===== src/rtl/lab3_sweep_ctrl.sv =====
// Self-test sequencer for the lab3 gate network: walks codes 0..7 on {a,b,c}, samples x/y after
// a settle delay, and records the mismatch count plus the first failing vector.
module lab3_sweep_ctrl #(
    parameter int unsigned SETTLE_CYC = 2
) (
    input  logic       clk,
    input  logic       rst,
    input  logic       start,
    input  logic       abort,
    input  logic       x_in,
    input  logic       y_in,
    output logic       a_out,
    output logic       b_out,
    output logic       c_out,
    output logic       busy,
    output logic       done,
    output logic       pass,
    output logic [3:0] err_cnt,
    output logic       fail_vld,
    output logic [2:0] fail_code,
    output logic [1:0] fail_xy
);

    typedef enum logic [1:0] {StIdle, StSettle, StSample, StDone} state_e;

    state_e     state;
    logic [2:0] code;
    logic [3:0] cnt;
    logic       x_exp;
    logic       y_exp;
    logic       mismatch;
    logic [3:0] err_nxt;

    always_comb begin
        x_exp    = ~(code[2] ^ code[1]);
        y_exp    = (code[2] | code[1]) & code[0];
        mismatch = (x_in != x_exp) || (y_in != y_exp);
        err_nxt  = err_cnt + {3'b000, mismatch};
    end

    always_ff @(posedge clk) begin
        if (rst) begin
            state                 <= StIdle;
            code                  <= 3'd0;
            cnt                   <= 4'd0;
            {a_out, b_out, c_out} <= 3'd0;
            busy                  <= 1'b0;
            done                  <= 1'b0;
            pass                  <= 1'b0;
            err_cnt               <= 4'd0;
            fail_vld              <= 1'b0;
            fail_code             <= 3'd0;
            fail_xy               <= 2'd0;
        end else begin
            done <= 1'b0;
            unique case (state)
                StIdle: begin
                    if (start && !abort) begin
                        state                 <= StSettle;
                        code                  <= 3'd0;
                        cnt                   <= 4'd0;
                        {a_out, b_out, c_out} <= 3'd0;
                        busy                  <= 1'b1;
                        pass                  <= 1'b0;
                        err_cnt               <= 4'd0;
                        fail_vld              <= 1'b0;
                        fail_code             <= 3'd0;
                        fail_xy               <= 2'd0;
                    end
                end
                StSettle: begin
                    if (abort) begin
                        state                 <= StIdle;
                        busy                  <= 1'b0;
                        pass                  <= 1'b0;
                        {a_out, b_out, c_out} <= 3'd0;
                    end else begin
                        cnt <= cnt + 4'd1;
                        if (cnt == 4'(SETTLE_CYC - 1)) begin
                            state <= StSample;
                        end
                    end
                end
                StSample: begin
                    // Abort takes priority: a mismatch seen in the aborted cycle is dropped.
                    if (abort) begin
                        state                 <= StIdle;
                        busy                  <= 1'b0;
                        pass                  <= 1'b0;
                        {a_out, b_out, c_out} <= 3'd0;
                    end else begin
                        if (mismatch) begin
                            err_cnt <= err_nxt;
                            if (!fail_vld) begin
                                fail_vld  <= 1'b1;
                                fail_code <= code;
                                fail_xy   <= {x_in, y_in};
                            end
                        end
                        if (code == 3'd7) begin
                            state                 <= StDone;
                            done                  <= 1'b1;
                            busy                  <= 1'b0;
                            pass                  <= (err_nxt == 4'd0);
                            {a_out, b_out, c_out} <= 3'd0;
                        end else begin
                            state                 <= StSettle;
                            code                  <= code + 3'd1;
                            cnt                   <= 4'd0;
                            {a_out, b_out, c_out} <= code + 3'd1;
                        end
                    end
                end
                StDone: begin
                    state <= StIdle;
                end
                default: begin
                    state <= StIdle;
                end
            endcase
        end
    end

endmodule


===== config.mk =====
export PLATFORM = ihp-sg13g2
export DESIGN_NAME = lab3_sweep_ctrl
export DESIGN_NICKNAME = d
export VERILOG_FILES = /design/src/rtl/lab3_sweep_ctrl.sv
export SDC_FILE = /design/constraint.sdc
export NUM_CORES = 1
export LEC_CHECK = 0
export BUFFER_PORTS_ARGS = -buffer_cell sg13g2_buf_2
export CORE_MARGIN = 24
export CORE_UTILIZATION = 50
export DETAILED_ROUTE_END_ITERATION = 12
export PLACE_DENSITY = 0.7
export SETUP_SLACK_MARGIN = 0.15
export SYNTH_ARGS = -nofsm -noshare
export SYNTH_HDL_FRONTEND = slang
export SYNTH_SLANG_ARGS = --single-unit

===== constraint.sdc =====
create_clock -name clk -period 2.55 [get_ports clk]
set_input_delay 0.255 -clock clk [delete_from_list [all_inputs] [get_ports clk]]
set_output_delay 0.255 -clock clk [all_outputs]
set_load 0.05 [all_outputs]

==> summary.md, run 1 <==
| Metric | Value |
|---|---|
| Status | `completed` |
| Final ANT Viol Nets | `0` |
| I/O Pins | `22` |
| 1st-iter DRT viols | `114` |
| Initial antenna violation count | `0` |
| Seq pwr share | `72.9%` |
| Hold bufs inserted after CTS | `0` |
| Mapped Cells | `170` |
| Post-DP HPWL | `3.64 mm` |
| Critical Path RT | `2610 ps` |
| PwrDens | `240 nW/µm²` |
| Max clock buf depth | `2` |
| Crit start category | `register` |
| Worst-path clk slew | `50 ps` |
| Routed length per instance | `20.9 µm` |
| Setup tns final | `0 ps` |
| Number of CTS-inserted buffers | `5` |
| Synthesized cell area | `2660 µm²` |
| Distinct cells, synth | `29` |
| Initial cell density of the core | `53.9%` |
| Yosys reg bits | `25` |
| Wire length of the first global-routing pass | `7.55 mm` |
| GR Layer Usage Metal4 | `0%` |
| DRC | `0` |
| Clk_skew | `2.47 ps` |
| Pins over their fanout limit | `0` |
| Drt total wl | `4.60 mm` |
| Height of the die | `121 µm` |
| Critical path arrival | `1460 ps` |
| Leak | `0.127 µW` |
| Sequential Area | `1220 µm²` |
| DR vias | `1237` |
| Sequential-to-total area share from yosys stat | `46.0%` |
| Root Driver | `buf_4` |
| CP endpoint kind | `register` |
| Number of setup buffers added after CTS | `0` |
| Kind of critical path | `reg -> reg` |
| Rows | `18` |
| Critical path's largest stage delay | `450 ps` |
| Metal3 GRT Util | `6.97%` |
| Die ar. | `14600 µm²` |
| Gate power share | `5.2%` |
| Max Clk Rate | `0.714 GHz` |
| Metal2 usage | `11.9%` |
| Fill cells | `271` |
| Worst slew margin | `79.8%` |
| CP max stage cell | `a221oi_1` |
| Core area | `4930 µm²` |
| Clock Power Share | `21.9%` |
| Cell Chain, Critical Path | `xnor2_1 > mux2_2 > a221oi_1 > nand3b_1 > o21ai_1` |
| Max IR drop VDD | `1260 µV` |
| NetSw | `110 µW` |
| Antenna diodes | `0` |
| Hold Slack | `258 ps` |
| Design area | `3050 µm²` |
| Fin crit period | `1400 ps` |
| Max-Cap Viols | `0` |
| Number of global-route vias before repair | `1266` |
| CTS H-Tree Depth | `2` |
| YS warnings | `1` |
| # clock sinks | `25` |
| Detailed-route vias per instance | `5.62` |
| Final setup fails | `0` |
| Initial DRT Pass Iterations | `4` |
| Syn avg cell area | `15.6 µm²` |
| Slew at the pin closest to its max-slew limit | `507 ps` |
| CP Max Fanout | `8` |
| Overall Global Routing Usage | `4.57%` |
| RePlAce Congestion | `0.455` |
| Most Used Layer, Global Route | `Metal2` |
| TritonCTS clock tree | `done` |
| Internal | `620 µW` |
| Area growth syn-to-layout | `14.6%` |
| Multi-input gate area in the final layout | `1280 µm²` |
| Well Taps | `0` |
| Final hold vios | `0` |
| Unrepaired setup endpoints after global routing | `no` |
| Tightest Hold Check Type | `in -> reg` |
| Final Cycle Share | `54.9%` |
| Overflow after GRT | `0` |
| Share of layout cells above drive strength 1 | `13.2%` |
| Largest net degree at the start of global routing | `9` |
| Resized Gates After CTS | `0` |
| Port Buf Inserts | `21` |
| Pins over their slew limit | `0` |
| Area after DPL | `2960 µm²` |
| DIE WIDTH | `121 µm` |
| Sw frac | `15.1%` |
| Nets | `225` |
| Worst-skew pair later-pin latency | `190 ps` |
-- metrics by stage --
| step | worst slack, ps | total power [µW] | cells | util [%] |
|---|---|---|---|---|
| after global placement | 1230 | 576 | 212 | 60.0 |
| after floorplan | 1470 | 569 | 194 | - |
| final | 1150 | 730 | 220 | 61.8 |
| after CTS | 1160 | 735 | 220 | 61.8 |
| after detailed placement | 1160 | 577 | 212 | 60.0 |
| after global routing | 1070 | 749 | 220 | 61.8 |
-- worst paths after layout --
kind	from	to	slack [ps]	depth (start not counted)
worst max-delay path	code[1]	fail_xy[0]	1150	5
worst min-delay path	x_in	fail_xy[1]	260	3
worst max register to register	code[1]	fail_xy[0]	1150	5
worst min register to register	fail_xy[0]	fail_xy[0]	310	2
-- synth_stat cells (all sizes together) --
library cell | count | area, µm²
nand3 | 4 | 36.3
a21o | 3 | 38.1
or3 | 5 | 63.5
dfrbpq | 25 | 1220
mux2 | 6 | 111
inv | 7 | 38.1
xnor2 | 4 | 58.1
nand3b | 8 | 102
o21ai | 11 | 99.8
nand2 | 10 | 76.2
a21oi | 12 | 109
a22oi | 2 | 21.7
and3 | 1 | 12.7
and2 | 3 | 27.2
or2 | 1 | 9.07
nor2b | 11 | 99.8
nor3 | 7 | 63.5
buf | 9 | 109
nor4 | 3 | 32.7
nand2b | 10 | 96.2
tiehi | 1 | 7.26
nor2 | 23 | 167
a221oi | 4 | 58.1
-- metal layers --
layer / routed length (µm) / vias up
Metal5: 0 / -
Metal2: 2530 / 538
Metal4: 101 / 0
Metal1: - / 675
Metal3: 1960 / 24
-- logic make-up after synthesis --
group / after synthesis / synth area share, %
muxes: 6 / 4.16
and+or+nand+nor: 86 / 29.5
DFF: 25 / 46.0
AOI/OAI and AO/OA: 32 / 12.3
other: 1 / 0.273
buffers and inverters: 16 / 5.53
xor gates and xnor gates: 4 / 2.18
-- layout make-up --
class                           instances  share of cell area, %
Clock buffer                            5                   2.38
Sequential cell                        25                   40.2
Inverter                                7                   1.25
Timing Repair Buffer                   27                   7.68
Tie cell                               25                   5.95
Multi-Input combinational cell        128                   42.0
Clock inverter                          3                  0.536
-- sequential cells by signal, summed over array words and instances, names as in the netlist --
signal,cells
fail_vld,1
fail_code,3
a_out,1
code,3
err_cnt,4
c_out,1
cnt,4
done,1
fail_xy,2
pass,1
b_out,1
state,2
busy,1
-- power groups by stage --
| stage | Combinational, µW | Sequential [µW] | Clock, µW |
|---|---|---|---|
| floorplan | 28.2 | 541 | 0 |
| global placement | 36.7 | 540 | 0 |
| detailed placement | 37.3 | 540 | 0 |
| CTS | 37.6 | 532 | 165 |
| global route | 43.4 | 532 | 174 |
| finish | 38.3 | 533 | 160 |
-- cells in the final DEF (no fill, tap or decap), types with 4 or more instances in the layout --
cell type   n
or3_1       5
buf_4       5
mux2_1      5
nor2b_1    11
xnor2_1     4
buf_1       6
nand2_1     9
inv_1      10
buf_2      21
nand2b_1    9
tiehi      25
o21ai_1    11
nor2_1     23
a221oi_1    4
nand3_1     4
nand3b_1    8
a21oi_1    12
dfrbpq_1   25
nor3_1      7
-- critical path, delay by kind of cell (launching register included) --
family / cells / cell delay (ps)
flops: 1 / 280
mux: 1 / 180
xor+xnor: 1 / 120
simple gates: 1 / 180
compound gates: 2 / 510
Note: power is estimated with default switching activity, not from simulation.
==> run 2, diff against run 1 <==
PLACE_DENSITY = 0.73   (was 0.7)
clock period = 1.1 ns   (was 2.55 ns; I/O delays follow)
==> run 2 against run 1 <==
Against the previous run: sequential cell count unchanged; clock-buffer cell count unchanged; sequential power increased by 130%; non-clock buffer count increased by 24; global-route usage about the same; critical endpoint is now err_cnt[3]; largest power group unchanged; sequential share of layout area decreased by 2.7 points; critical path depth unchanged; largest cell class unchanged.
==> summary.md, run 2 (synthesis gave the netlist of run 1 again) <==
| Metric | Value |
|---|---|
| Top flop regs | `cnt: 4 flops, err_cnt: 4 flops` |
| Placed cell count | `222` |
| Hold Slack | `118 ps` |
| Initial antenna violation count | `0` |
| Overflow after GRT | `0` |
| CP Max Fanout | `5` |
| NetSw | `268 µW` |
| Gate power share | `5.9%` |
| Hold EP | `fail_xy[0]` |
| RePlAce Congestion | `0.479` |
| Pins over their fanout limit | `0` |
| Most frequent cells in the layout | `buf_2 (26), tiehi (25), buf_1 (25)` |
| Worst-skew pair later-pin latency | `190 ps` |
| Crit start category | `register` |
| Min-delay src | `y_in` |
| Internal | `1450 µW` |
| Post-DP HPWL | `3.59 mm` |
| Fill cells | `265` |
| Initial DRT Pass Iterations | `4` |
| Sequential Area | `1230 µm²` |
| Area growth syn-to-layout | `23.5%` |
| TritonCTS clock tree | `done` |
| Core area | `4930 µm²` |
| Rows | `18` |
| Well Taps | `0` |
| Final Cycle Share | `95.1%` |
| Critical path's largest stage delay | `200 ps` |
| Final hold vios | `0` |
| CP max stage cell | `dfrbpq_2` |
| Critical path arrival | `1130 ps` |
| FF-to-FF Start | `code[1]` |
| Routed length per instance | `19.7 µm` |
| Hold Path Stages | `3` |
| PwrDens | `522 nW/µm²` |
| Port Buf Inserts | `21` |
| Status | `completed` |
| Root Driver | `buf_4` |
| DR vias | `1332` |
| Final cell count without fillers | `244` |
| Die ar. | `14600 µm²` |
| Critical Path RT | `1180 ps` |
| Wire length of the first global-routing pass | `7.50 mm` |
| Clock Power Share | `22.0%` |
| Slew at the pin closest to its max-slew limit | `194 ps` |
| Worst slew margin | `92.3%` |
| Sw frac | `15.6%` |
| Share of layout cells above drive strength 1 | `19.3%` |
| Final Util | `66.6%` |
| Leak | `0.117 µW` |
| Detailed-route vias per instance | `5.46` |
| Max Clk Rate | `0.956 GHz` |
| # clock sinks | `25` |
| Kind of critical path | `reg -> reg` |
| 1st-iter DRT viols | `88` |
| Initial cell density of the core | `53.9%` |
| Tightest Hold Check Type | `in -> reg` |
| Antenna diodes | `0` |
| Register-to-Register Path Depth | `5` |
| Height of the die | `121 µm` |
| Max-Cap Viols | `0` |
| Cell Chain, Critical Path | `xnor2_1 > mux2_2 > a221oi_1 > mux2_1 > a21o_1` |
| Pins over their slew limit | `0` |
| Max IR drop VDD | `4520 µV` |
| Nets | `249` |
| Overall Global Routing Usage | `4.54%` |
| Seq pwr share | `72.1%` |
| Number of global-route vias before repair | `1307` |
| Number of CTS-inserted buffers | `5` |
| I/O Pins | `22` |
| Final ANT Viol Nets | `0` |
| Fin crit period | `1050 ps` |
| Unrepaired setup endpoints after global routing | `yes` |
| CTS H-Tree Depth | `2` |
| Largest net degree at the start of global routing | `9` |
| Drt total wl | `4.81 mm` |
| Reg-to-reg slack, setup | `50 ps` |
| DIE WIDTH | `121 µm` |
| CP endpoint kind | `register` |
| Clk_skew | `3.53 ps` |
| Commonest non-fill, non-tap cell in the layout | `buf_2` |
| Worst-path clk slew | `50 ps` |
| Max clock buf depth | `2` |
| DRC | `0` |
| Hold bufs inserted after CTS | `0` |
| Multi-input gate area in the final layout | `1330 µm²` |
| Final setup fails | `0` |
| Reg-to-reg endpoint | `err_cnt[3]` |
[run 2: cell types whose count changed in the layout (fill, tap and decap cells not counted), moves of 2 or more]
cell / before / now
buf_2: 21 / 26
dfrbpq_1: 25 / 21
a21oi_2: 0 / 2
buf_1: 6 / 25
a21oi_1: 12 / 10
dfrbpq_2: 0 / 4
[run 2: metrics by stage]
stage               total power, µW  setup TNS, ps  worst slack [ps]  instance area [µm²]
floorplan                      1320              0              27.6                 2830
global placement               1340              0              51.8                 3030
detailed placement             1340              0              34.7                 3030
CTS                            1720              0              61.2                 3220
global route                   1770          -88.5             -17.6                 3280
finish                         1710              0              54.2                 3280
[run 2: cell type report]
class | instances | share of cell area [%]
Tie cell | 25 | 5.52
Inverter | 7 | 1.16
Sequential cell | 25 | 37.5
Clock inverter | 3 | 0.497
Timing Repair Buffer | 51 | 12.7
Clock buffer | 5 | 2.21
Multi-Input combinational cell | 128 | 40.4
[run 2: power by group through the flow]
stage	Sequential [µW]	Clock [µW]	Combinational [µW]
2_1_floorplan	1250	0	65.2
3_3_place_gp	1250	0	85.5
3_5_place_dp	1250	0	87.8
4_1_cts	1230	395	94.8
5_1_grt	1230	428	113
6_report	1240	377	101
[run 2: how the worst max path moves through the flow]
stage              from           end  slack [ps]  cells after the start
2_1_floorplan   code[1]  fail_code[0]          30                      7
3_3_place_gp   state[0]  fail_code[2]          50                      6
3_5_place_dp    code[1]    fail_xy[0]          30                      6
4_1_cts         code[1]    fail_xy[0]          60                      6
5_1_grt         code[1]    err_cnt[3]         -20                      5
6_report        code[1]    err_cnt[3]          50                      5
[run 2: worst max-delay path, delay by kind of cell (launching register included)]
family,cells,cell delay (ps)
xor gates and xnor gates,1,100
AOI/OAI and AO/OA,2,270
DFF,1,200
muxes,2,360
[run 2: repair_timing]
item | CTS | global route
setup buffers | 11 | 3
endpoints found under the setup margin | 19 | 24
gates resized for setup | 6 | 10
pin swaps | 7 | 11
hold endpoints to repair | 0 | 0
[run 2: layer usage]
layer   track usage [%]  part of all wire, %  up-vias  wire (µm)
Metal1                -                    -      722          -
Metal2             11.4                   54      577       2580
Metal3             7.22                   42       33       2030
Metal4                0                  4.1        0        195
Metal5                0                    0        -          0
==> run 3, diff against run 2 <==
GPL_TIMING_DRIVEN = 0   (was not set)
REMOVE_ABC_BUFFERS = 1   (was not set)
==> run 3 against run 2 <==
Against the previous run: the run now ends with negative setup slack unresolved; combinational power grew 9.9%; first-iteration DRC count rose by 16%; clock power decreased by 2%; global-route usage increased by 0.50 points; highest routed layer unchanged.
==> summary.md, run 3 (synthesis gave the netlist of run 1 again) <==
| Metric | Value |
|---|---|
| Kind of critical path | `reg -> reg` |
| Status | `complete, but fails checks` |
| Final ANT Viol Nets | `0` |
| Worst-path clk slew | `50 ps` |
| Core area | `4930 µm²` |
| Number of global-route vias before repair | `1383` |
| Rows | `18` |
| Max Clk Rate | `0.900 GHz` |
| Initial DRT Pass Iterations | `4` |
| Final setup fails | `3` |
| CP Launch Point | `code[1]` |
| DIE WIDTH | `121 µm` |
| Final hold vios | `0` |
| Tightest Hold Check Type | `in -> reg` |
| Detailed-route vias per instance | `5.63` |
| CTS H-Tree Depth | `2` |
| Top flop regs | `cnt: 4 flops, err_cnt: 4 flops` |
| Max-Cap Viols | `0` |
| Share of layout cells above drive strength 1 | `22.3%` |
| Max IR drop VDD | `5590 µV` |
| TritonCTS clock tree | `done` |
| Clk_skew | `1.44 ps` |
| Routed length per instance | `21.4 µm` |
| Slew at the pin closest to its max-slew limit | `206 ps` |
| Reg-to-reg slack, setup | `-10 ps` |
| Final Cycle Share | `101%` |
| Crit start category | `register` |
| Post-DP HPWL | `3.67 mm` |
| Area growth syn-to-layout | `26.7%` |
| Worst slew margin | `91.8%` |
| Leak | `0.113 µW` |
| Initial antenna violation count | `0` |
| # clock sinks | `25` |
| Critical Path RT | `1180 ps` |
| Nets | `256` |
| Min-delay src | `y_in` |
| RePlAce Congestion | `0.455` |
| Initial cell density of the core | `53.9%` |
| Height of the die | `121 µm` |
| Antenna diodes | `0` |
| DRC | `0` |
| Pins over their fanout limit | `0` |
| Pins over their slew limit | `0` |
| Overflow after GRT | `0` |
| CP endpoint kind | `register` |
| Failing checks | `negative setup slack` |
| Largest net degree at the start of global routing | `9` |
| Hold Slack | `118 ps` |
| Final Util | `68.4%` |
| Number of CTS-inserted buffers | `5` |
| I/O Pins | `22` |
| FF-to-FF Start | `code[1]` |
| Unrepaired setup endpoints after global routing | `yes` |
| Worst-skew pair later-pin latency | `190 ps` |
| 1st-iter DRT viols | `102` |
| Port Buf Inserts | `21` |
| DR vias | `1412` |
| Critical path arrival | `1190 ps` |
| Well Taps | `0` |
| PwrDens | `509 nW/µm²` |
| Root Driver | `buf_4` |
| Final cell count without fillers | `251` |
| Hold bufs inserted after CTS | `0` |
| Most frequent cells in the layout | `buf_1 (30), buf_2 (26), tiehi (25)` |
| Max clock buf depth | `2` |
| Overall Global Routing Usage | `5.04%` |
| Wire length of the first global-routing pass | `8.31 mm` |
| Fin crit period | `1110 ps` |
| Die ar. | `14600 µm²` |
| Drt total wl | `5.38 mm` |
| CP Max Fanout | `4` |
| Placed cell count | `214` |
| Final worst slack | `-10.8 ps` |
| Commonest non-fill, non-tap cell in the layout | `buf_1` |
-- run 3: power by group --
part	switching [µW]	internal (µW)
Sequential	3.08	1230
Clock	194	176
Combinational	66.8	43.8
Total	264	1450
-- run 3: layer usage --
metal	up-vias	GRT usage, %	wire, µm
Metal1	739	-	-
Metal2	617	13.6	3060
Metal3	56	7.32	2060
Metal4	0	0	255
Metal5	-	0	0
-- run 3: critical path, cell delays in order, from the launching register on --
cell and delay (ps):
dfrbpq_2 210, xnor2_1 110, mux2_2 170, buf_1 90, a221oi_1 140, buf_2 120
nor2b_2 50, a21o_1 120
-- run 3: cell type report --
cell class / count / area, µm²
Timing Repair Buffer: 58 / 492
Clock buffer: 5 / 72.6
Multi-Input combinational cell: 128 / 1340
Sequential cell: 25 / 1230
Tie cell: 25 / 181
Inverter: 7 / 38.1
Clock inverter: 3 / 16.3
Fill cell: 251 / 1560
-- run 3: final timing paths --
kind,endpoint,cells after the start
setup reg to reg,err_cnt[3],7
hold / removal,fail_xy[0],3
setup / recovery,err_cnt[3],7
hold reg to reg,busy,2
-- run 3: timing repair --
| action | 4_1_cts | 5_1_grt |
|---|---|---|
| pin swaps | 12 | 9 |
| setup buffers | 22 | 7 |
| gates resized for setup | 15 | 12 |
| setup endpoints to repair | 22 | 24 |
-- run 3: stage by stage --
stage	setup WS, ps	total power, µW	area, µm²	TNS, ps
floorplan	-6.41	1300	2730	-19.2
global placement	-172	1330	2920	-1060
detailed placement	-228	1340	2970	-2140
CTS	37.3	1710	3270	0
global route	-55.0	1770	3370	-435
finish	-10.8	1720	3370	-17.8
